<file path="config.mk">
export PLATFORM = asap7
export DESIGN_NAME = serial_operand_loader
export DESIGN_NICKNAME = d
export VERILOG_FILES = /design/src/rtl/serial_operand_loader_pkg.sv /design/src/rtl/serial_shift_reg.sv /design/src/rtl/serial_operand_loader.sv
export SDC_FILE = /design/constraint.sdc
export NUM_CORES = 1
export LEC_CHECK = 0
export BUFFER_PORTS_ARGS = -buffer_cell BUFx2_ASAP7_75t_R
export CORE_MARGIN = 1.5
export CORE_UTILIZATION = 48
export CORNER = BC
export DETAILED_ROUTE_END_ITERATION = 16
export PLACE_DENSITY = 0.77
export SYNTH_ARGS = -nofsm -noshare
export SYNTH_HDL_FRONTEND = slang
export SYNTH_HIERARCHICAL = 1
export SYNTH_MINIMUM_KEEP_SIZE = 0
export SYNTH_SLANG_ARGS = --single-unit
export TNS_END_PERCENT = 30
</file>
<file path="constraint.sdc">
# times in ps, capacitances in fF
create_clock -name clk -period 373 [get_ports clk]
set_input_delay 74.6 -clock clk [delete_from_list [all_inputs] [get_ports clk]]
set_output_delay 74.6 -clock clk [all_outputs]
set_load 2 [all_outputs]
</file>
<file path="src/rtl/serial_operand_loader_pkg.sv">
// Shared types and sizing helpers for the serial operand loader.
package serial_operand_loader_pkg;

    typedef enum logic {
        COLLECT = 1'b0,
        FULL    = 1'b1
    } loader_state_t;

    // Width needed to count 0..data_width inclusive.
    function automatic int count_width(input int data_width);
        return $clog2(data_width + 1);
    endfunction

endpackage

</file>
<file path="src/rtl/serial_shift_reg.sv">
// One operand lane: shifts serial bits in from the MSB side so the first bit ends at index 0.
module serial_shift_reg #(
    parameter int DATA_WIDTH = 32
) (
    input  logic                  clk,
    input  logic                  reset,
    input  logic                  shift_en,
    input  logic                  clear,
    input  logic                  bit_in,
    output logic [DATA_WIDTH-1:0] data
);

    always_ff @(posedge clk) begin
        if (reset || clear) begin
            data <= '0;
        end else if (shift_en) begin
            data <= {bit_in, data[DATA_WIDTH-1:1]};
        end
    end

endmodule

</file>
<file path="src/rtl/serial_operand_loader.sv">
// Collects two LSB-first serial operands and hands complete pairs to a
// single-entry output register with a valid/ready handshake.
module serial_operand_loader
    import serial_operand_loader_pkg::*;
#(
    parameter int DATA_WIDTH = 32
) (
    input  logic                                  clk,
    input  logic                                  reset,
    input  logic                                  in_valid,
    input  logic                                  in_a,
    input  logic                                  in_b,
    input  logic                                  in_clear,
    output logic                                  in_ready,
    output logic                                  out_valid,
    input  logic                                  out_ready,
    output logic [DATA_WIDTH-1:0]                 out_a,
    output logic [DATA_WIDTH-1:0]                 out_b,
    output logic [count_width(DATA_WIDTH)-1:0]    bit_count
);

    localparam int COUNT_W = count_width(DATA_WIDTH);

    loader_state_t         state;
    loader_state_t         next_state;
    logic                  accept;
    logic                  clear_frame;
    logic                  transfer;
    logic                  frame_last;
    logic [DATA_WIDTH-1:0] shift_a;
    logic [DATA_WIDTH-1:0] shift_b;

    always_ff @(posedge clk) begin
        if (reset) begin
            state <= COLLECT;
        end else begin
            state <= next_state;
        end
    end

    always_comb begin
        next_state = state;
        case (state)
            COLLECT: if (accept && frame_last) next_state = FULL;
            FULL:    if (transfer)             next_state = COLLECT;
            default: next_state = COLLECT;
        endcase
    end

    // in_ready depends only on state, so in_valid never reaches it combinationally.
    always_comb begin
        in_ready    = (state == COLLECT);
        clear_frame = in_clear && (state == COLLECT);
        accept      = in_valid && (state == COLLECT) && !in_clear;
        transfer    = (state == FULL) && (!out_valid || out_ready);
        frame_last  = (bit_count == COUNT_W'(DATA_WIDTH - 1));
    end

    always_ff @(posedge clk) begin
        if (reset) begin
            bit_count <= '0;
        end else if (clear_frame || transfer) begin
            bit_count <= '0;
        end else if (accept) begin
            bit_count <= bit_count + COUNT_W'(1);
        end
    end

    // A transfer and a consume in the same cycle keep out_valid high with the new pair.
    always_ff @(posedge clk) begin
        if (reset) begin
            out_valid <= 1'b0;
            out_a     <= '0;
            out_b     <= '0;
        end else if (transfer) begin
            out_valid <= 1'b1;
            out_a     <= shift_a;
            out_b     <= shift_b;
        end else if (out_valid && out_ready) begin
            out_valid <= 1'b0;
        end
    end

    serial_shift_reg #(.DATA_WIDTH(DATA_WIDTH)) u_shift_a (
        .clk      (clk),
        .reset    (reset),
        .shift_en (accept),
        .clear    (clear_frame),
        .bit_in   (in_a),
        .data     (shift_a)
    );

    serial_shift_reg #(.DATA_WIDTH(DATA_WIDTH)) u_shift_b (
        .clk      (clk),
        .reset    (reset),
        .shift_en (accept),
        .clear    (clear_frame),
        .bit_in   (in_b),
        .data     (shift_b)
    );

endmodule

</file>
<file path="asap7_excerpts/config.mk">
# Some lines of asap7/config.mk
# A value set with ?= is a default, which the design's own settings replace.
export DONT_USE_CELLS          = *x1p*_ASAP7* *xp*_ASAP7*
export DONT_USE_CELLS          += SDF* ICG*
export PLACE_DENSITY ?= 0.60
export MIN_ROUTING_LAYER       ?= M2
export MIN_CLK_ROUTING_LAYER   ?= M4
export MAX_ROUTING_LAYER       ?= M7
</file>
<file path="asap7_excerpts/tech.lef">
# Some lines of asap7/lef/asap7_tech_1x_201209.lef
LAYER M1
  TYPE ROUTING ;
  DIRECTION VERTICAL ;
  PITCH 0.036 ;
  WIDTH 0.018 ;
END M1
LAYER M2
  TYPE ROUTING ;
  DIRECTION HORIZONTAL ;
  WIDTH 0.018 ;
  PITCH 0.045 0.036 ;
END M2
LAYER M3
  TYPE ROUTING ;
  DIRECTION VERTICAL ;
  PITCH 0.036 ;
  WIDTH 0.018 ;
END M3
LAYER M4
  TYPE ROUTING ;
  DIRECTION HORIZONTAL ;
  PITCH 0.048 ;
  WIDTH 0.024 ;
END M4
LAYER M5
  TYPE ROUTING ;
  DIRECTION VERTICAL ;
  PITCH 0.048 ;
  WIDTH 0.024 ;
END M5
LAYER M6
  TYPE ROUTING ;
  DIRECTION HORIZONTAL ;
  PITCH 0.064 ;
  WIDTH 0.032 ;
END M6
LAYER M7
  TYPE ROUTING ;
  DIRECTION VERTICAL ;
  PITCH 0.064 ;
  WIDTH 0.032 ;
  TYPE ROUTING ;
  DIRECTION VERTICAL ;
END M7
# Some lines of asap7/lef/asap7sc7p5t_28_R_1x_220121a.lef
SITE asap7sc7p5t
  CLASS CORE ;
  SIZE 0.054 BY 0.270 ;
END asap7sc7p5t
</file>
<file path="asap7_excerpts/setRC.tcl">
# Some lines of asap7/setRC.tcl
# kohm/um and fF/um, for estimates until the routed wires are extracted.
set_layer_rc -layer M2 -resistance 4.62311E-02 -capacitance 1.84542E-01
set_layer_rc -layer M3 -resistance 3.63251E-02 -capacitance 1.53955E-01
set_layer_rc -layer M4 -resistance 2.03083E-02 -capacitance 1.89434E-01
set_layer_rc -layer M5 -resistance 1.93005E-02 -capacitance 1.71593E-01
set_layer_rc -layer M6 -resistance 1.18619E-02 -capacitance 1.76146E-01
set_layer_rc -layer M7 -resistance 1.25311E-02 -capacitance 1.47030E-01
set_wire_rc -signal -resistance 3.23151E-02 -capacitance 1.73323E-01
set_wire_rc -clock -resistance 5.13971E-02 -capacitance 1.44549E-01
</file>
<file path="asap7_excerpts/cells.lib">
/* Parts of the Liberty data used for synthesis and timing (excerpt, values as in the source).
   Cells: for some kinds of gate, the type with the most instances after synthesis. Some cells of
   the worst setup path after synthesis are included. Delay tables are given for some arcs of that
   path. The other tables are samples, cut to their first index points. Units and nominal
   conditions, the same in each file, are given once. Everything else is left out. */
/* asap7/lib/NLDM/asap7sc7p5t_INVBUF_RVT_FF_nldm_220122.lib.gz */
library (asap7sc7p5t_INVBUF_RVT_FF_nldm_211120) {
  delay_model : table_lookup;
  capacitive_load_unit (1,ff);
  leakage_power_unit : "1pW";
  time_unit : "1ps";
  voltage_unit : "1V";
  nom_temperature : 0;
  nom_voltage : 0.77;
  operating_conditions (PVT_0P77V_0C) {
    process : 1;
    temperature : 0;
    voltage : 0.77;
  }
  lu_table_template (delay_template_7x7_x1) {
    variable_1 : input_net_transition;
    variable_2 : total_output_net_capacitance;
  }
  cell (BUFx12f_ASAP7_75t_R) {
    area : 0.26244;
    pin (Y) {
      direction : output;
      function : "A";
      timing () {
        related_pin : "A";
        timing_sense : positive_unate;
        timing_type : combinational;
        cell_rise (delay_template_7x7_x1) {
          index_1 ("5, 10, 20, 40, 80, 160, 320");
          index_2 ("5.76, 11.52, 23.04, 46.08, 92.16, 184.32, 368.64");
          values ( \
            "11.7695, 13.6289, 16.8438, 22.693, 33.9706, 56.3319, 100.961", \
            "13.2901, 15.1454, 18.3575, 24.2125, 35.4957, 57.8589, 102.44", \
            "15.7783, 17.655, 20.8807, 26.7487, 38.0435, 60.4112, 105.031", \
            "19.1883, 21.0962, 24.3763, 30.2871, 41.639, 64.019, 108.627", \
            "23.5832, 25.5927, 28.9187, 34.8112, 46.1412, 68.6625, 113.301", \
            "29.0419, 31.2327, 34.75, 40.7354, 52.1633, 74.497, 118.995", \
            "35.1259, 37.5945, 41.4923, 47.8605, 59.261, 81.5759, 126.105" \
          );
        }
      }
    }
    pin (A) {
      direction : input;
      capacitance : 2.60175;
      rise_capacitance : 2.60175;
      fall_capacitance : 2.59691;
    }
  }
  cell (INVx1_ASAP7_75t_R) {
    area : 0.04374;
    leakage_power () {
      value : 32.6162;
    }
    pin (Y) {
      direction : output;
      function : "!A";
      timing () {
        related_pin : "A";
        timing_sense : negative_unate;
        timing_type : combinational;
        cell_rise (delay_template_7x7_x1) {
          index_1 ("5, 10, 20, 40, 80, 160, 320");
          index_2 ("0.72, 1.44, 2.88, 5.76, 11.52, 23.04, 46.08");
          values ( \
            "5.14806, 7.10554, 10.9386, 18.4988, 33.611, 63.8098, 124.057", \
            "6.61307, 8.77241, 12.5882, 20.1878, 35.2695, 65.3812, 125.717", \
            "8.68634, 11.5546, 16.0743, 23.6779, 38.7117, 68.7532, 129.057", \
            "11.5826, 15.3862, 21.4407, 30.6086, 45.8807, 76.0423, 136.01", \
            "15.5679, 20.7902, 28.861, 41.2033, 59.6935, 89.9615, 149.886", \
            "21.3729, 28.3053, 39.0587, 55.8996, 80.5968, 117.616, 178.899", \
            "30.1036, 39.2435, 53.6985, 75.924, 109.691, 159.007, 233.942" \
          );
        }
      }
    }
    pin (A) {
      direction : input;
      capacitance : 0.683716;
      rise_capacitance : 0.683678;
      fall_capacitance : 0.683716;
    }
  }
}
/* asap7/lib/NLDM/asap7sc7p5t_OA_RVT_FF_nldm_211120.lib.gz */
library (asap7sc7p5t_OA_RVT_FF_nldm_211120) {
  power_lut_template (power_template_7x7_x1) {
    variable_1 : input_transition_time;
    variable_2 : total_output_net_capacitance;
  }
  cell (OA211x2_ASAP7_75t_R) {
    area : 0.11664;
    leakage_power () {
      value : 109.87;
    }
    pin (Y) {
      direction : output;
      function : "(A1 * B * C) + (A2 * B * C)";
      internal_power () {
        related_pin : "C";
        when : "(!A1 * A2 * B)";
        rise_power (power_template_7x7_x1) {
          index_1 ("5, 10, 20");
          index_2 ("1.44, 2.88");
          values ( \
            "0.241871, 0.248194", \
            "0.239628, 0.245737", \
            "0.236844, 0.242005" \
          );
        }
      }
    }
    pin (A1) {
      direction : input;
      capacitance : 0.541166;
      rise_capacitance : 0.536639;
      fall_capacitance : 0.541166;
    }
    pin (A2) {
      direction : input;
      capacitance : 0.570419;
      rise_capacitance : 0.570067;
      fall_capacitance : 0.570419;
    }
    pin (B) {
      direction : input;
      capacitance : 0.437017;
      rise_capacitance : 0.437017;
      fall_capacitance : 0.430291;
    }
    pin (C) {
      direction : input;
      capacitance : 0.447261;
      rise_capacitance : 0.447261;
      fall_capacitance : 0.439142;
    }
  }
}
/* asap7/lib/NLDM/asap7sc7p5t_SIMPLE_RVT_FF_nldm_211120.lib.gz */
library (asap7sc7p5t_SIMPLE_RVT_FF_nldm_250407) {
  lu_table_template (delay_template_7x7) {
    variable_1 : input_net_transition;
    variable_2 : total_output_net_capacitance;
  }
  cell (NAND2x1_ASAP7_75t_R) {
    area : 0.08748;
    cell_leakage_power : 73.0228;
    leakage_power () {
      value : 73.0228;
    }
    pin (Y) {
      direction : output;
      function : "(!A) + (!B)";
      timing () {
        related_pin : "A";
        timing_sense : negative_unate;
        timing_type : combinational;
        cell_fall (delay_template_7x7) {
          index_1 ("5, 10, 20, 40, 80, 160, 320");
          index_2 ("0.72, 1.44, 2.88, 5.76, 11.52, 23.04, 46.08");
          values ( \
            "5.66927, 7.16922, 10.1039, 15.9125, 27.5107, 50.6501, 96.9405", \
            "6.52672, 8.19198, 11.166, 17.006, 28.6087, 51.7564, 98.1068", \
            "7.63134, 9.55224, 12.9468, 19.0134, 30.6546, 53.8143, 100.117", \
            "8.94421, 11.3913, 15.4823, 22.4075, 34.6387, 57.8623, 104.193", \
            "9.953, 13.2663, 18.6856, 27.2252, 41.2865, 65.868, 112.31", \
            "9.6086, 14.2916, 21.6946, 33.1222, 50.7565, 79.1378, 128.274", \
            "6.20106, 12.6839, 22.9249, 38.5928, 61.92, 97.5273, 154.559" \
          );
        }
      }
    }
    pin (A) {
      direction : input;
      capacitance : 1.07898;
      rise_capacitance : 1.07898;
      fall_capacitance : 1.04531;
    }
    pin (B) {
      direction : input;
      capacitance : 1.08055;
      rise_capacitance : 1.07894;
      fall_capacitance : 1.08055;
    }
  }
}
/* asap7/lib/NLDM/asap7sc7p5t_SEQ_RVT_FF_nldm_220123.lib */
library (asap7sc7p5t_SEQ_RVT_FF_nldm_220123) {
  power_lut_template (passive_power_template_7x1) {
    variable_1 : input_transition_time;
  }
  cell (DFFHQNx1_ASAP7_75t_R) {
    area : 0.2916;
    leakage_power () {
      value : 150.698;
    }
    pin (QN) {
      direction : output;
      function : "IQN";
    }
    pin (CLK) {
      direction : input;
      capacitance : 0.52201;
      rise_capacitance : 0.517449;
      fall_capacitance : 0.52201;
      internal_power () {
        when : "(!D * !QN)";
        fall_power (passive_power_template_7x1) {
          index_1 ("5, 10, 20");
          values ( \
            "0.729938, 0.724046, 0.718802" \
          );
        }
      }
    }
    pin (D) {
      direction : input;
      capacitance : 0.62135;
      rise_capacitance : 0.62135;
      fall_capacitance : 0.619256;
    }
    ff (IQN,IQNN) {
      clocked_on : "CLK";
      next_state : "!D";
    }
  }
}
</file>
======== Use of the excerpt's cells after synthesis ========
instances and area
  library cell                   number  area of all instances (um2)
  INVx1                          138     6.036
  DFFHQNx1                       136     39.658
  OA211x2                        127     14.813
  NAND2x1                        126     11.022
  BUFx12f                        8       2.100
  types not in the excerpt (16)  68      6.590
  total                          603     80.219

======== Cell delays on the worst setup path before layout ========
OpenSTA, ideal clock, no wires.
launch
  path kind ............................... input to register
  arrival at the input port ............... 74.6 ps
arcs
  library cell  arc   transitions  input transition (ps)  fanout  load (fF)  arc delay (ps)
  INVx1         A->Y  fall->rise   0.0                    1       0.65       3.5
  AND3x1        C->Y  rise->rise   4.6                    3       5.78       32.2
  BUFx12f       A->Y  rise->rise   38.5                   10      13.46      21.4
  BUFx12f       A->Y  rise->rise   12.3                   10      10.79      15.5
  NAND2x1       A->Y  rise->fall   10.1                   1       0.44       5.9
  OA211x2       C->Y  fall->fall   8.1                    1       0.62       26.4
end of the path
  arrival time ............................ 179.5 ps
  data required time ...................... 362.9 ps
  path slack .............................. 183.4 ps

==> flow_summary.json <==
{
  "syn-instance-count": 603,
  "yosysWarnings": 34,
  "peakVddDrop_mv": 3.72,
  "die_h_um": 15.9,
  "grt_pass1_wl_mm": 2.09,
  "numClockSinks": 136,
  "core_area_um2": 164,
  "drt_iter0_markers": 193,
  "ys_types": 21,
  "min_period_ps": 303,
  "syn_area_um2": 80.2,
  "grt_setup_unrepaired": "no",
  "crit_type": "reg -> reg",
  "max_freq_mhz": 3300,
  "hold_class": "in -> reg",
  "maxCapViolCount": 0,
  "endpoint_kind": "flip-flop",
  "grt_pass1_vias": 4598,
  "ant_nets": 0,
  "ios": 79,
  "gp_congestion": 0.507,
  "synth_comb_area_leader": "compound AO/OA/AOI/OAI gates",
  "p_total_w": 0.00126,
  "violations": "slew limit",
  "slew_headroom_pct": -14.5,
  "finalSetupViolations": 0,
  "synth_area_per_cell_um2": 0.133,
  "cp.arrival_ps": 360,
  "routedWlPerCell_um": 1.59,
  "finish.net_count": 670,
  "io_buffers": 78,
  "die-area_um2": 254,
  "start_util_pct": 49.0,
  "critPathMaxFanout": 128,
  "drive_gt1_share_pct": 37.6,
  "hold_viol": 0,
  "area_delta_synth_final_pct": 12.2,
  "synth_xor_area_share_pct": 0.436,
  "clockRootBuffer": "BUFx4",
  "synthAdderAreaFrac_pct": 0,
  "drtPass1Iterations": 4,
  "wirelength_mm": 1.23,
  "clockBufferDepth": 2,
  "finish.utilization_pct": 55.0,
  "cts_setup_buffers": 0,
  "yosys.area_share.simple_pct": 16.3,
  "yosysSeqAreaShare_pct": 49.4,
  "dp_hpwl_um": 818,
  "skew_ps": 4.23,
  "rows": 47,
  "ys_ff_latch": 136,
  "p_leak_nw": 60.3,
  "dp.cells": 738,
  "outcome": "finished with violations",
  "drcViolationCount": 0,
  "cts_tree": "built",
  "worstSetupStartpointType": "flip-flop",
  "max_slew.worst_pin.slew_ps": 366,
  "synth_fp_nets": 610,
  "antennaDiodeCount": 0,
  "die_w_um": 15.9,
  "grt_max_degree": 129,
  "routed_via_density": 6.20,
  "cts_hold_buf": 0,
  "post_cts_resized": 0,
  "timing.setup.tns_ps": 0,
  "p_per_area_nw_per_um2": 14000,
  "reg2reg_slack_ps": 70,
  "final_cells": 769,
  "cts.reportedPaths.clkPinSlew_ps": 12,
  "routed-via-count": 4768,
  "worstPathRequired_ps": 429,
  "finalCritPeriodShare_pct": 81.3,
  "clk_latency_ps": 62,
  "htree_num_levels": 4,
  "slew_violations": 55,
  "grt_usage_pct": 6.30,
  "num-fill-cells": 807,
  "synth_compound_area_share_pct": 19.8,
  "cts_buffers": 17,
  "grt-ovfl-total": 0
}
==> synthesized netlist by cell type (all sizes together) <==
library cell | n | area share, %
INV | 139 | 7.6
DFFHQN | 136 | 49
OA211 | 127 | 18
NAND2 | 126 | 14
BUF | 41 | 6.4
NOR2 | 6 | 0.65
OA21 | 6 | 0.76
AND2 | 5 | 0.55
AND3 | 3 | 0.33
OAI21 | 3 | 0.44
OR3 | 3 | 0.33
OR4 | 3 | 0.38
XNOR2 | 2 | 0.44
AOI21 | 1 | 0.15
NOR3 | 1 | 0.20
OR2 | 1 | 0.11
==> report_power, final <==
group	switching (W)	internal [W]	leakage (nW)
logic	0.0000275	0.0000195	32.4
clock network	0.000214	0.000430	5.57
registers	0.00000580	0.000562	22.4
==> layout make-up <==
cell class | instances | area [um^2] | area share (%)
clock buffer | 29 | 5.79 | 6.43
sequential | 136 | 39.7 | 44.1
inverter | 139 | 6.11 | 6.79
timing repair buffer | 82 | 6.15 | 6.84
tap | 94 | 2.74 | 3.05
multi-input combinational | 287 | 29.4 | 32.7
clock inverter | 2 | 0.146 | 0.162
==> state kept, by name, summed over array words and instances, names as in the netlist <==
| name | count |
|---|---|
| out_a | 32 |
| state | 1 |
| out_valid | 1 |
| u_shift_b/data | 32 |
| out_b | 32 |
| u_shift_a/data | 32 |
| bit_count | 6 |
==> cell families (layout without fill, tap and decap cells) <==
logic type / after synthesis / after routing
DFF: 136 / 136
buffers and inverters: 180 / 252
and+or+nand+nor: 148 / 148
AOI/OAI and AO/OA: 137 / 137
xor gates and xnor gates: 2 / 2
==> critical path: stages, from the launching register on <==
cell	delay, ps
DFFHQNx1	53
INVx3	14
OAI21x1	11
BUFx6f	32
OA211x2	73
==> layout by cell type, fill, tap and decap left out <==
master    count
NOR2x1        6
OR3x1         3
BUFx10       16
BUFx4f        4
BUFx4         1
BUFx12        4
OA211x2     127
NOR3x1        1
AND3x4        1
XNOR2x1       2
AND2x2        5
OAI21x1       3
DFFHQNx1    136
BUFx3         2
INVx1       138
BUFx24        2
AOI21x1       1
BUFx2        80
OR2x2         1
BUFx6f        2
NAND2x1     126
AND3x1        2
OR4x1         3
INVx3         3
OA21x2        6
==> through the flow <==
stage,worst slack [ps],hold WS (ps),area (um^2)
after floorplan,183,48.7,80.2
after global placement,124,50.7,84.1
after detailed placement,120,51.1,84.1
after CTS,154,24.5,90.0
after global routing,125,22.5,90.0
final,69.6,25.7,90.0
==> path summary, 6_finish.rpt <==
kind	startpoint	to	cells after the start
worst max-delay path	state	out_a[23]	4
worst min-delay path	reset	state	2
worst max register to register	state	out_a[23]	4
worst min register to register	u_shift_b/data[0]	out_b[0]	2
==> routing by layer <==
metal	vias up	global-route usage, %	wire length [um]
M1	2033	-	-
M2	2499	14.3	513
M3	185	11.7	572
M4	51	3.08	105
M5	0	1.89	33
M6	0	0	0
M7	-	0	0
(Power assumes the default switching activity.)
